`src/rtl/credit_tx_1w_if.sv`:
```
`default_nettype none
// ============================================================================
// Module      : credit_tx_1w_if
// Description : Bundle of producer handshake, credit-link and status signals
//               for the credit_tx_1w transmit block.
// Revision    : 1.0 - initial release
// ============================================================================
interface credit_tx_1w_if #(
    parameter int width_p        = 8,
    parameter int credits_log2_p = 3
);
    logic [width_p-1:0]      data_i;
    logic                    valid_i;
    logic                    ready_o;
    logic                    link_valid_o;
    logic [width_p-1:0]      link_data_o;
    logic                    credit_i;
    logic [credits_log2_p:0] credits_o;
    logic                    error_o;

    // Environment side: producer plus credit-return path from the receiver
    modport master (
        output data_i, valid_i, credit_i,
        input  ready_o, link_valid_o, link_data_o, credits_o, error_o
    );

    // Transmit block side
    modport slave (
        input  data_i, valid_i, credit_i,
        output ready_o, link_valid_o, link_data_o, credits_o, error_o
    );
endinterface
`default_nettype wire

```
`src/rtl/credit_tx_1w.sv`:
```
`default_nettype none
// ============================================================================
// Module      : credit_tx_1w
// Description : Transmit end of a credit-based stream link. Forwards accepted
//               words as single-cycle registered pulses and never exceeds the
//               remote buffer depth, tracked by a saturating credit counter.
//               Optional sticky overflow flag: CREDIT_TX_OVERFLOW_CHECK_EN.
// Revision    : 1.0 - initial release
// ============================================================================
module credit_tx_1w #(
    parameter int width_p        = 8,
    parameter int credits_log2_p = 3
) (
    input  wire logic             clk_i,
    input  wire logic             reset_i,
    credit_tx_1w_if.slave         bus
);

    localparam int                 c_cnt_w = credits_log2_p + 1;
    localparam logic [c_cnt_w-1:0] c_full  = c_cnt_w'(1) << credits_log2_p;

    logic [c_cnt_w-1:0] r_credit;
    logic               r_link_valid;
    logic [width_p-1:0] r_link_data;
    logic               w_ready;
    logic               w_send;

    // Ready depends only on the registered count, keeping valid/credit out of the path
    assign w_ready = (r_credit != '0);
    assign w_send  = bus.valid_i & w_ready;

    // Credit counter: a send and a returned credit in the same cycle cancel out;
    // a credit arriving at full is dropped so the count saturates
    always_ff @(posedge clk_i) begin
        if (reset_i) begin
            r_credit <= c_full;
        end else if (w_send && !bus.credit_i) begin
            r_credit <= r_credit - c_cnt_w'(1);
        end else if (!w_send && bus.credit_i && (r_credit != c_full)) begin
            r_credit <= r_credit + c_cnt_w'(1);
        end
    end

    // Link register: one-cycle pulse per accepted word, data held between pulses
    always_ff @(posedge clk_i) begin
        if (reset_i) begin
            r_link_valid <= 1'b0;
            r_link_data  <= '0;
        end else begin
            r_link_valid <= w_send;
            if (w_send) begin
                r_link_data <= bus.data_i;
            end
        end
    end

`ifdef CREDIT_TX_OVERFLOW_CHECK_EN
    logic w_overflow;
    logic r_error;

    // Overflow means the receiver returned more credits than were ever granted
    assign w_overflow = bus.credit_i & ~w_send & (r_credit == c_full);

    // Sticky error flag, cleared only by reset
    always_ff @(posedge clk_i) begin
        if (reset_i) begin
            r_error <= 1'b0;
        end else if (w_overflow) begin
            r_error <= 1'b1;
        end
    end

    assign bus.error_o = r_error;
`else
    assign bus.error_o = 1'b0;
`endif

    assign bus.ready_o      = w_ready;
    assign bus.link_valid_o = r_link_valid;
    assign bus.link_data_o  = r_link_data;
    assign bus.credits_o    = r_credit;

endmodule
`default_nettype wire

```
`src/flat_wrapper.sv`:
```
// flat-port wrapper written by rule: the top's interface ports become plain ports
module credit_tx_1w_flat 
#(
    parameter int width_p        = 8,
    parameter int credits_log2_p = 3
)
  (clk_i, reset_i, bus_data_i, bus_valid_i, bus_credit_i, bus_ready_o, bus_link_valid_o, bus_link_data_o, bus_credits_o, bus_error_o);
  credit_tx_1w_if #(.width_p(width_p), .credits_log2_p(credits_log2_p)) bus_i ();
  input  wire logic clk_i;
  input  wire logic reset_i;
  input wire logic [$bits(bus_i.data_i)-1:0] bus_data_i;
  input wire logic [$bits(bus_i.valid_i)-1:0] bus_valid_i;
  input wire logic [$bits(bus_i.credit_i)-1:0] bus_credit_i;
  output wire logic [$bits(bus_i.ready_o)-1:0] bus_ready_o;
  output wire logic [$bits(bus_i.link_valid_o)-1:0] bus_link_valid_o;
  output wire logic [$bits(bus_i.link_data_o)-1:0] bus_link_data_o;
  output wire logic [$bits(bus_i.credits_o)-1:0] bus_credits_o;
  output wire logic [$bits(bus_i.error_o)-1:0] bus_error_o;
  assign bus_i.data_i = bus_data_i;
  assign bus_i.valid_i = bus_valid_i;
  assign bus_i.credit_i = bus_credit_i;
  assign bus_ready_o = bus_i.ready_o;
  assign bus_link_valid_o = bus_i.link_valid_o;
  assign bus_link_data_o = bus_i.link_data_o;
  assign bus_credits_o = bus_i.credits_o;
  assign bus_error_o = bus_i.error_o;
  credit_tx_1w #(.width_p(width_p), .credits_log2_p(credits_log2_p)) u_core (.clk_i(clk_i), .reset_i(reset_i), .bus(bus_i));
endmodule
```
`config.mk`:
```
export PLATFORM = ihp-sg13g2
export DESIGN_NAME = credit_tx_1w_flat
export DESIGN_NICKNAME = d
export VERILOG_FILES = /design/src/rtl/credit_tx_1w_if.sv /design/src/rtl/credit_tx_1w.sv /design/src/flat_wrapper.sv
export SDC_FILE = /design/constraint.sdc
export NUM_CORES = 1
export LEC_CHECK = 0
export ABC_CLOCK_PERIOD_IN_PS = 1000
export BUFFER_PORTS_ARGS = -buffer_cell sg13g2_buf_4
export CELL_PAD_IN_SITES_DETAIL_PLACEMENT = 0
export CELL_PAD_IN_SITES_GLOBAL_PLACEMENT = 1
export CORE_AREA = 30 30 93 96
export DETAILED_ROUTE_END_ITERATION = 10
export DIE_AREA = 0 0 123 126
export HOLD_SLACK_MARGIN = 0.05
export PLACE_DENSITY_LB_ADDON = 0.1
export SETUP_SLACK_MARGIN = 0.3
export SYNTH_ARGS = -nofsm -noshare
export SYNTH_HDL_FRONTEND = slang
export SYNTH_SLANG_ARGS = --single-unit
```
`constraint.sdc`:
```
create_clock -name clk_i -period 1 [get_ports clk_i]
set_clock_uncertainty 0.15 [all_clocks]
set_input_delay 0.2 -clock clk_i [delete_from_list [all_inputs] [get_ports clk_i]]
set_output_delay 0.2 -clock clk_i [all_outputs]
set_load 0.01 [all_outputs]
```
==> flow_summary.yaml, run 1 <==
routing:
  detailedRoute.firstIterationViolations: 42
  post_drt_via_cell_ratio: 4.82
  route.metal3.wl_um: 1420
  drt-wirelength-per-cell_um: 23.7
  metal4WireLength_um: 35
  routedLengthmetal2_um: 2080
  highest-signal-layer: "Metal4"
  detail-route-antenna-nets: 0
  via_count: 718
  dr.pass1.iters: 3
  drc: 0
  route.final.wire_length_um: 3530
floorplan:
  design.core.area_mm2: 0.00401
  pin_count: 27
  tapcell.inserted: 0
  rows: 17
  die_area_mm2: 0.0155
  die_height_um: 126
  floorplan.initialDensity: 0.311
  die_width_um: 123
worst_setup_path:
  start_kind: "register"
  critical-path-slowest-cell: "sg13g2_dfrbpq_2"
  crit_type: "register to primary output"
  critical_path.n_buffers_inverters: 3
  timing.critical_path.slowest_cell_delay_ns: 0.22
  reg2reg_setup_slack_ns: -0.07
  cp_data_arrival_time_ns: 0.77
  critical_path.cell_chain: "nor4_2 -> buf_2 -> inv_2 -> buf_8"
  crit_required_ns: 0.65
  critical_path.max_fanout: 2
  cp-end-kind: "primary output"
  cpLargestDelayFamily: "flip-flops"
grt:
  grt_start_max_net_pins: 9
  globalRoute.totalOverflow: 0
  antenna_found_initial: 0
  track_usage: 0.0311
  first_global_vias: 773
  wire_length_of_the_first_global_routing_pass_um: 5330
synth:
  synthesis.yosys.warnings: 1
  post_synth_instance_area_mm2: 0.00125
  yosysSeqAreaShare: 0.511
  yosys_register_bits: 13
  synth_cell_type_count: 24
  synth_top_flop_cell: "sg13g2_dfrbpq_1"
  synthesis.instances: 80
  syn-mean-instance-area_um2: 15.6
placement:
  port-buffer-count: 25
  place_congestion: 0.506
  preCtsSetupSlack_ns: -0.0186
  hpwl_um: 2540
layout:
  nets_finish: 162
  syn_to_final_growth_pct: 87.6
  layout-drive-gt1-share: 0.530
  most_common_library_cell_in_the_layout_ignoring_fill_and_taps: "sg13g2_buf_8"
  insertedDiodeCount: 0
  most_frequent_cells_in_the_layout: "sg13g2_buf_8 (22), sg13g2_buf_1 (17), sg13g2_buf_4 (15)"
run_status:
  failed_checks: "negative setup slack"
  run_status: "finished with violations"
timing:
  rsz0062_at_grt: "true"
  timing.max_slew.rel_slack: 0.934
  slew_viol_final: 0
  fanout_violations: 0
  fmaxAchievable_mhz: 897
  setup_viol: 14
  timing.final.hold_violations: 0
  finalCritPeriodShare: 1.12
  period_minus_ws_final_ns: 1.12
  worst_slew_pin_slew_ns: 0.164
  setup_ws_ns: -0.115
pwr:
  peakVddDrop_mv: 6.64
  p_leak_nw: 127
  power_after_layout_mw: 1.45
  p_clk_frac: 0.124
  switching_share: 0.225
  cellInternalPower_mw: 1.12
  pwr_density_cell_mw_per_mm2: 619
  power.share.combinational: 0.331
  power.share.sequential: 0.545
  netSwitchingPower_mw: 0.327
clock_network:
  tritoncts_num_sinks: 13
  cts_tree: "done"
  worst_setup_hold_path_clk_slew_ns: 0.09
  clock_tree.htree_level_count: 1
  cts_buffers: 3
  clk_latency_ns: 0.18
  max-clock-path-buffers: 2
  clk_root_buffer_cell: "sg13g2_buf_2"
job:
  max_cap_violations: 0
hold_path:
  hold_path_class: "input port to register"
-- final cells by class --
type / instances / area, um2
inverter: 3 / 18.1
fill: 224 / 1670
clock buffer: 3 / 27.2
timing repair buffer: 57 / 887
tie: 14 / 102
multi-input combinational: 58 / 644
sequential: 13 / 655
clock inverter: 1 / 5.44
-- layer usage --
| layer | vias to the layer above | global-route usage |
|---|---|---|
| Metal5 | - | 0 |
| Metal4 | 0 | 0 |
| Metal3 | 8 | 0.0482 |
| Metal2 | 307 | 0.0804 |
| Metal1 | 403 | - |
-- cells in the mapped netlist (2+ instances only) --
| cell | count | area, um2 |
|---|---|---|
| sg13g2_nand2_1 | 17 | 123 |
| sg13g2_dfrbpq_1 | 13 | 637 |
| sg13g2_a21oi_1 | 12 | 109 |
| sg13g2_o21ai_1 | 6 | 54.4 |
| sg13g2_nor2_1 | 4 | 29.0 |
| sg13g2_buf_1 | 3 | 21.8 |
| sg13g2_inv_1 | 3 | 16.3 |
| sg13g2_nor2b_1 | 3 | 27.2 |
| sg13g2_a21o_1 | 2 | 25.4 |
| sg13g2_a221oi_1 | 2 | 29.0 |
| sg13g2_nand2b_1 | 2 | 18.1 |
-- metrics by stage --
stage	setup TNS [ns]	hold slack, ns	instances	area (um2)	util
finish	-0.758	0.0245	149	2340	0.583
global route	-1.45	0.0140	149	2340	0.583
CTS	-0.596	0.0152	149	2270	0.567
detailed placement	-0.0544	0.145	131	1850	0.462
global placement	-0.00760	0.139	131	1850	0.462
floorplan	0	0.108	92	1370	-
-- logic make-up after synthesis --
logic type / Yosys count / share of synthesized area
AO/OA/AOI/OAI: 22 / 0.175
buffers and inverters: 7 / 0.0422
flip-flops: 13 / 0.511
multiplexers: 1 / 0.0146
other: 2 / 0.0116
AND/OR/NAND/NOR: 35 / 0.246
-- worst register-to-register path: stages, from the launching register on --
cell and delay, ns:
sg13g2_dfrbpq_2 0.22, sg13g2_nor4_2 0.15, sg13g2_buf_1 0.11, sg13g2_nand2b_2 0.11, sg13g2_buf_8 0.10, sg13g2_nand2_2 0.05
sg13g2_a21oi_2 0.05
-- final timing paths --
check,start,end,cells after the start
min,reset_i,u_core.bus.credits_o[0],2
max reg2reg,u_core.bus.credits_o[0],u_core.bus.link_data_o[5],6
min reg2reg,u_core.bus.link_data_o[0],u_core.bus.link_data_o[0],2
max,u_core.bus.credits_o[0],bus_ready_o,4
-- timing repair --
action | CTS | global route
resized for setup | 47 | 12
setup endpoints to repair | 27 | 27
endpoints found under the hold margin | 11 | 11
setup buffers | 14 | 0
pin swaps | 8 | 8
-- registers in the layout (all words and copies together) (netlist names) --
signal and cells:
u_core.bus.credits_o 4, u_core.bus.link_data_o 8, u_core.bus.link_valid_o 1
-- power groups by stage --
stage	clock network [mW]	logic (mW)	registers, mW
6_report	0.180	0.480	0.789
5_1_grt	0.208	0.514	0.790
4_1_cts	0.190	0.439	0.786
3_5_place_dp	0	0.296	0.797
3_3_place_gp	0	0.297	0.796
2_1_floorplan	0	0.131	0.805
Note: power is estimated with default switching activity, not from simulation.
==> run 2, diff against run 1 <==
--- a/config.mk
+++ b/config.mk
@@ -5,6 +5,7 @@
 export SDC_FILE = /design/constraint.sdc
 export NUM_CORES = 1
 export LEC_CHECK = 0
+export ABC_AREA = 1
 export ABC_CLOCK_PERIOD_IN_PS = 1000
 export BUFFER_PORTS_ARGS = -buffer_cell sg13g2_buf_4
 export CELL_PAD_IN_SITES_DETAIL_PLACEMENT = 0
==> run 2 against run 1 <==
Compared with the run above:
- the run ends with negative hold slack, negative setup slack unresolved
- final cell count increased by 4.7%
- largest cell class unchanged
- non-clock buffer count is 4 higher
- clock power about the same
- critical path type is now register to register
- fmax shrank 8.6%
- total power fell by 8.0%
- count of clock-buffer cells in the layout unchanged
- first-iteration DRC count shrank 76%
- routed wire length is 7.5% lower
==> flow_summary.yaml, run 2 <==
run_status:
  run_status: "finished with violations"
  failed_checks: "negative hold slack, negative setup slack"
layout:
  multi_input_comb_area_um2: 508
  fill_cells: 242
  syn_to_final_growth_pct: 76.4
  layout.cells.non_filler: 156
  most_frequent_cells_in_the_layout: "sg13g2_buf_1 (28), sg13g2_buf_4 (17), sg13g2_buf_8 (14)"
  nets_finish: 169
  layout-drive-gt1-share: 0.385
  most_common_library_cell_in_the_layout_ignoring_fill_and_taps: "sg13g2_buf_1"
  layout.area.seq_um2: 650
  largest_reg_flops: 8
  insertedDiodeCount: 0
synth:
  synth_top_flop_cell: "sg13g2_dfrbpq_1"
  synthesis.yosys.warnings: 1
  netlist_top_cells_count: "sg13g2_dfrbpq_1 (13), sg13g2_a21oi_1 (12), sg13g2_inv_1 (12)"
  syn-mean-instance-area_um2: 14.8
  yosysSeqAreaShare: 0.518
  post-synth-top-area-cell: "sg13g2_dfrbpq_1"
  yosys_register_bits: 13
  post_synth_instance_area_mm2: 0.00123
  synth_largest_type_area_fraction: 0.518
  synthMostInstantiatedCell: "sg13g2_dfrbpq_1"
  synth.top_cells.by_area: "sg13g2_dfrbpq_1 (52%), sg13g2_a21oi_1 (8.8%), sg13g2_o21ai_1 (8.1%)"
  synthesis.instances: 83
  synth_cell_type_count: 19
routing:
  dr.pass1.iters: 4
  drt-wirelength-per-cell_um: 21.0
  post_drt_via_cell_ratio: 4.58
  drc: 0
  route.final.wire_length_um: 3270
  detail-route-antenna-nets: 0
  via_count: 714
  detailedRoute.firstIterationViolations: 10
timing:
  worst_slew_pin_slew_ns: 0.146
  period_minus_ws_final_ns: 1.22
  timing.max_slew.rel_slack: 0.942
  fanout_violations: 0
  finalCritPeriodShare: 1.22
  slew_viol_final: 0
  timing.final.hold_violations: 1
  setup_viol: 13
  rsz0062_at_grt: "true"
  setup_ws_ns: -0.221
  fmaxAchievable_mhz: 819
  timing.hold.ws_ns: -0.00358
floorplan:
  design.core.area_mm2: 0.00401
  rows: 17
  tapcell.inserted: 0
  die_width_um: 123
  die_height_um: 126
  floorplan.initialDensity: 0.307
  die_area_mm2: 0.0155
  pin_count: 27
pwr:
  pwr_density_cell_mw_per_mm2: 614
  p_leak_nw: 131
  peakVddDrop_mv: 7.07
worst_setup_path:
  critical_path_startpoint: "u_core.bus.credits_o[2]"
  timing.critical_path.slowest_cell_delay_ns: 0.21
  cp_num_cells: 9
  endpoint: "u_core.bus.credits_o[3]"
  critical_path.cell_chain: "inv_2 -> nand3_1 -> nand3_1 -> nand2b_2 -> nand3_1 -> nand2_1 -> nand3_1 -> nand2_1 -> nand3_1"
  critical_path.max_fanout: 4
  cp_data_arrival_time_ns: 1.14
  crit_required_ns: 0.92
  reg2reg_setup_slack_ns: -0.22
  critical_path.n_buffers_inverters: 1
  crit_type: "register to register"
  critical-path-slowest-cell: "sg13g2_dfrbpq_2"
  cp-end-kind: "register"
  count_of_cells_along_the_worst_register_to_register_path: 9
  cpLargestDelayFamily: "simple AND/OR/NAND/NOR gates"
  worstReg2RegEnd: "u_core.bus.credits_o[3]"
  critical-path-top-cell-by-count: "sg13g2_nand3_1"
  crit-reg2reg-launch: "u_core.bus.credits_o[2]"
  start_kind: "register"
grt:
  track_usage: 0.0303
  wire_length_of_the_first_global_routing_pass_um: 5050
  globalRoute.totalOverflow: 0
  first_global_vias: 777
  grt_start_max_net_pins: 9
  antenna_found_initial: 0
job:
  max_cap_violations: 0
clock_network:
  clk_root_buffer_cell: "sg13g2_buf_2"
  max-clock-path-buffers: 2
  cts_buffers: 3
  worst_setup_hold_path_clk_slew_ns: 0.08
  clk_latency_ns: 0.18
  clock_tree.htree_level_count: 1
  cts_tree: "done"
  tritoncts_num_sinks: 13
placement:
  place_congestion: 0.499
  placedCellCount: 137
  hpwl_um: 2610
  port-buffer-count: 25
hold_path:
  hold_path_class: "input port to register"
run 2: cell types whose count changed after synthesis, sizes merged, moves of 2 or more:
cell,delta
nand3,+6
nand4,+3
inv,+11
nand2b,-2
nor4,-2
nand2,-9
nor2b,-3
a221oi,-2
o21ai,+5
run 2: repair_timing:
| item | CTS | global route |
|---|---|---|
| endpoints found under the setup margin | 27 | 27 |
| pin swaps | 5 | 5 |
| hold endpoints to repair | 1 | 1 |
| setup buffers | 10 | 5 |
| gates resized for setup | 18 | 2 |
run 2: logic make-up (layout without fill, tap and decap cells):
group / after synthesis / after routing / synth area share
compound gates: 24 / 24 / 0.180
other cells: 2 / 14 / 0.0118
flops: 13 / 13 / 0.518
simple gates: 26 / 26 / 0.196
buf+inv: 18 / 79 / 0.0944
run 2: cell type report:
cell class              count  area share
repair buffers             61       0.368
flip-flops and latches     13       0.299
multi-input cells          50       0.234
tie cells                  14      0.0468
inverters                  14      0.0368
clock buffers               3      0.0125
clock inverters             1     0.00251
run 2: report_power, final:
group | total [mW] | switching, mW | internal, mW
clock network | 0.177 | 0.113 | 0.0636
logic | 0.377 | 0.161 | 0.216
registers | 0.779 | 0.0207 | 0.759
total | 1.33 | 0.295 | 1.04
run 2: worst min-delay path by stage:
| stage | cells past startpoint | slack, ns | end | startpoint |
|---|---|---|---|---|
| after global routing | 2 | -0.02 | u_core.bus.link_valid_o | reset_i |
| after detailed placement | 2 | 0.14 | u_core.bus.link_data_o[0] | u_core.bus.link_data_o[0] |
| after global placement | 2 | 0.13 | u_core.bus.link_data_o[0] | u_core.bus.link_data_o[0] |
| after floorplan | 1 | 0.10 | u_core.bus.link_valid_o | reset_i |
| final | 2 | -0.004 | u_core.bus.link_valid_o | reset_i |
| after CTS | 2 | -0.008 | u_core.bus.link_valid_o | reset_i |
run 2: per-stage QoR:
step / util / instance area (um2) / worst slack [ns] / power [mW] / TNS, ns
6_report: 0.541 / 2170 / -0.221 / 1.33 / -1.82
3_3_place_gp: 0.473 / 1900 / -0.179 / 1.08 / -1.01
2_1_floorplan: - / 1380 / -0.159 / 0.929 / -0.457
3_5_place_dp: 0.473 / 1900 / -0.224 / 1.09 / -1.43
4_1_cts: 0.531 / 2130 / -0.214 / 1.33 / -1.87
5_1_grt: 0.541 / 2170 / -0.322 / 1.40 / -3.38
run 2: worst register-to-register path: stages (launching register included):
cell	delay [ns]
sg13g2_dfrbpq_2	0.21
sg13g2_inv_2	0.04
sg13g2_nand3_1	0.07
sg13g2_nand3_1	0.16
sg13g2_nand2b_2	0.06
sg13g2_nand3_1	0.14
sg13g2_nand2_1	0.08
sg13g2_nand3_1	0.10
sg13g2_nand2_1	0.05
sg13g2_nand3_1	0.05
run 2: per-layer routing:
layer / up-vias / share of wire / routed length (um) / track usage
Metal2: 294 / 0.59 / 1910 / 0.0807
Metal5: - / 0 / 0 / 0
Metal4: 0 / 0.011 / 35 / 0
Metal3: 7 / 0.40 / 1320 / 0.0450
Metal1: 413 / - / - / -
==> run 3, diff against run 2 <==
--- a/config.mk
+++ b/config.mk
@@ -14,7 +14,7 @@
 export DETAILED_ROUTE_END_ITERATION = 10
 export DIE_AREA = 0 0 123 126
 export HOLD_SLACK_MARGIN = 0.05
-export PLACE_DENSITY_LB_ADDON = 0.1
+export PLACE_DENSITY = 0.67
 export SETUP_SLACK_MARGIN = 0.3
 export SYNTH_ARGS = -nofsm -noshare
 export SYNTH_HDL_FRONTEND = slang
==> run 3 against run 2 <==
Compared with the run above:
- the flow finishes with violations (negative setup slack)
- fmax is 2.8% lower
- critical path depth shrank 4
- sequential power up 0.6%
- first-iteration DRC count increased by 80%
- non-clock buffer count up 4
- global-route usage down 0.097 points
- flip-flop and latch count unchanged
- setup slack got worse by 0.035 ns
- utilization is 1.9 points higher
- combinational power rose by 7.7%
- final cell count rose by 2.6%
- largest power group unchanged
==> flow_summary.yaml, run 3 (synthesis gave the netlist of run 2 again) <==
routing:
  detail-route-antenna-nets: 0
  post_drt_via_cell_ratio: 4.59
  route.metal3.wl_um: 1470
  route.final.wire_length_um: 3210
  routedLengthmetal2_um: 1710
  dr.pass1.iters: 4
  drt-wirelength-per-cell_um: 20.1
  detailedRoute.firstIterationViolations: 18
  via_count: 735
  metal4WireLength_um: 23
  drc: 0
floorplan:
  die_area_mm2: 0.0155
  die_width_um: 123
  floorplan.initialDensity: 0.307
  rows: 17
  die_height_um: 126
  design.core.area_mm2: 0.00401
  tapcell.inserted: 0
  pin_count: 27
clock_network:
  clk_latency_ns: 0.18
  clk_root_buffer_cell: "sg13g2_buf_2"
  cts_tree: "done"
  max-clock-path-buffers: 2
  clock_tree.htree_level_count: 1
  cts_buffers: 3
  tritoncts_num_sinks: 13
  worst_setup_hold_path_clk_slew_ns: 0.07
layout:
  insertedDiodeCount: 0
  layout.cells.non_filler: 160
  syn_to_final_growth_pct: 82.7
  fin_util: 0.561
  largest_reg_flops: 8
  nets_finish: 173
  most_common_library_cell_in_the_layout_ignoring_fill_and_taps: "sg13g2_buf_1"
  layout-drive-gt1-share: 0.431
  most_frequent_cells_in_the_layout: "sg13g2_buf_1 (28), sg13g2_buf_8 (17), sg13g2_buf_4 (14)"
  fill_cells: 235
placement:
  place_congestion: 0.518
  placedCellCount: 141
  preCtsSetupSlack_ns: -0.206
  hpwl_um: 2530
  port-buffer-count: 25
grt:
  first_global_vias: 780
  grt_start_max_net_pins: 9
  track_usage: 0.0293
  globalRoute.totalOverflow: 0
  antenna_found_initial: 0
  wire_length_of_the_first_global_routing_pass_um: 4950
timing:
  fmaxAchievable_mhz: 796
  rsz0062_at_grt: "true"
  worst_slew_pin_slew_ns: 0.164
  timing.hold.ws_ns: 0.00611
  fanout_violations: 0
  timing.final.hold_violations: 0
  setup_viol: 14
  period_minus_ws_final_ns: 1.26
  timing.max_slew.rel_slack: 0.935
  slew_viol_final: 0
  setup_ws_ns: -0.256
  finalCritPeriodShare: 1.26
worst_setup_path:
  critical_path.max_fanout: 4
  critical_path.cell_chain: "nor2_2 -> nand3_1 -> buf_2 -> buf_1 -> buf_4"
  critical-path-slowest-cell: "sg13g2_dfrbpq_2"
  crit_type: "register to primary output"
  worstReg2RegEnd: "u_core.bus.credits_o[3]"
  start_kind: "register"
  count_of_cells_along_the_worst_register_to_register_path: 9
  reg2reg_setup_slack_ns: -0.24
  crit_required_ns: 0.65
  timing.critical_path.slowest_cell_delay_ns: 0.20
  cp-end-kind: "primary output"
  crit-reg2reg-launch: "u_core.bus.credits_o[1]"
  cp_data_arrival_time_ns: 0.91
hold_path:
  hold_path_class: "input port to register"
  worstHoldStart: "reset_i"
  worst_hold_path.num_cells: 2
  hold_path_sink: "u_core.bus.link_valid_o"
run_status:
  run_status: "finished with violations"
  failed_checks: "negative setup slack"
pwr:
  p_leak_nw: 128
  pwr_density_cell_mw_per_mm2: 607
  peakVddDrop_mv: 8.09
  power_after_layout_mw: 1.36
job:
  max_cap_violations: 0
## run 3: cell types whose count changed in the layout (fill, tap and decap cells not counted), moves of 2 or more
cell	before	now
sg13g2_dfrbpq_2	7	10
sg13g2_buf_4	17	14
sg13g2_a21oi_2	7	9
sg13g2_a21oi_1	5	3
sg13g2_buf_8	14	17
sg13g2_buf_2	5	9
sg13g2_dfrbpq_1	6	3
## run 3: repair_timing
item,4_1_cts,5_1_grt
gates resized for setup,25,12
pin swaps,8,7
endpoints found under the hold margin,1,1
setup buffers,11,4
setup endpoints to repair,27,27
## run 3: critical path, delay by kind of cell (launching register included)
kind | cells | cell delay [ns]
buffers and inverters | 3 | 0.29
AND/OR/NAND/NOR | 2 | 0.24
flip-flops | 1 | 0.20
## run 3: cell type report
cell class	count	area [um2]	area share
Clock buffer	3	27.2	0.0121
Clock inverter	1	5.44	0.00242
Inverter	14	81.6	0.0363
Multi-Input combinational cell	50	515	0.229
Sequential cell	13	655	0.291
Tie cell	14	102	0.0452
Timing Repair Buffer	65	862	0.383
## run 3: routing by layer
| metal | track usage | part of all wire | vias up |
|---|---|---|---|
| Metal5 | 0 | 0 | - |
| Metal4 | 0 | 0.0072 | 0 |
| Metal3 | 0.0471 | 0.46 | 4 |
| Metal2 | 0.0735 | 0.53 | 307 |
| Metal1 | - | - | 424 |
## run 3: where the power goes
part           internal, mW  switching (mW)
registers             0.762          0.0227
logic                 0.239           0.167
clock network        0.0636           0.110
## run 3: worst max path at each step
| stage | from | endpoint | cells after the start |
|---|---|---|---|
| floorplan | u_core.bus.credits_o[1] | u_core.bus.credits_o[3] | 10 |
| global placement | u_core.bus.credits_o[1] | u_core.bus.credits_o[3] | 9 |
| detailed placement | u_core.bus.credits_o[1] | u_core.bus.credits_o[3] | 9 |
| CTS | u_core.bus.credits_o[1] | u_core.bus.credits_o[3] | 9 |
| global route | u_core.bus.credits_o[1] | u_core.bus.credits_o[3] | 9 |
| finish | u_core.bus.credits_o[1] | bus_ready_o | 5 |
## run 3: per-stage QoR
stage          instance area [um2]  setup TNS [ns]
3_5_place_dp                  1890           -1.40
2_1_floorplan                 1380          -0.457
4_1_cts                       2160           -2.52
5_1_grt                       2250           -3.82
6_report                      2250           -2.93
3_3_place_gp                  1890           -1.42
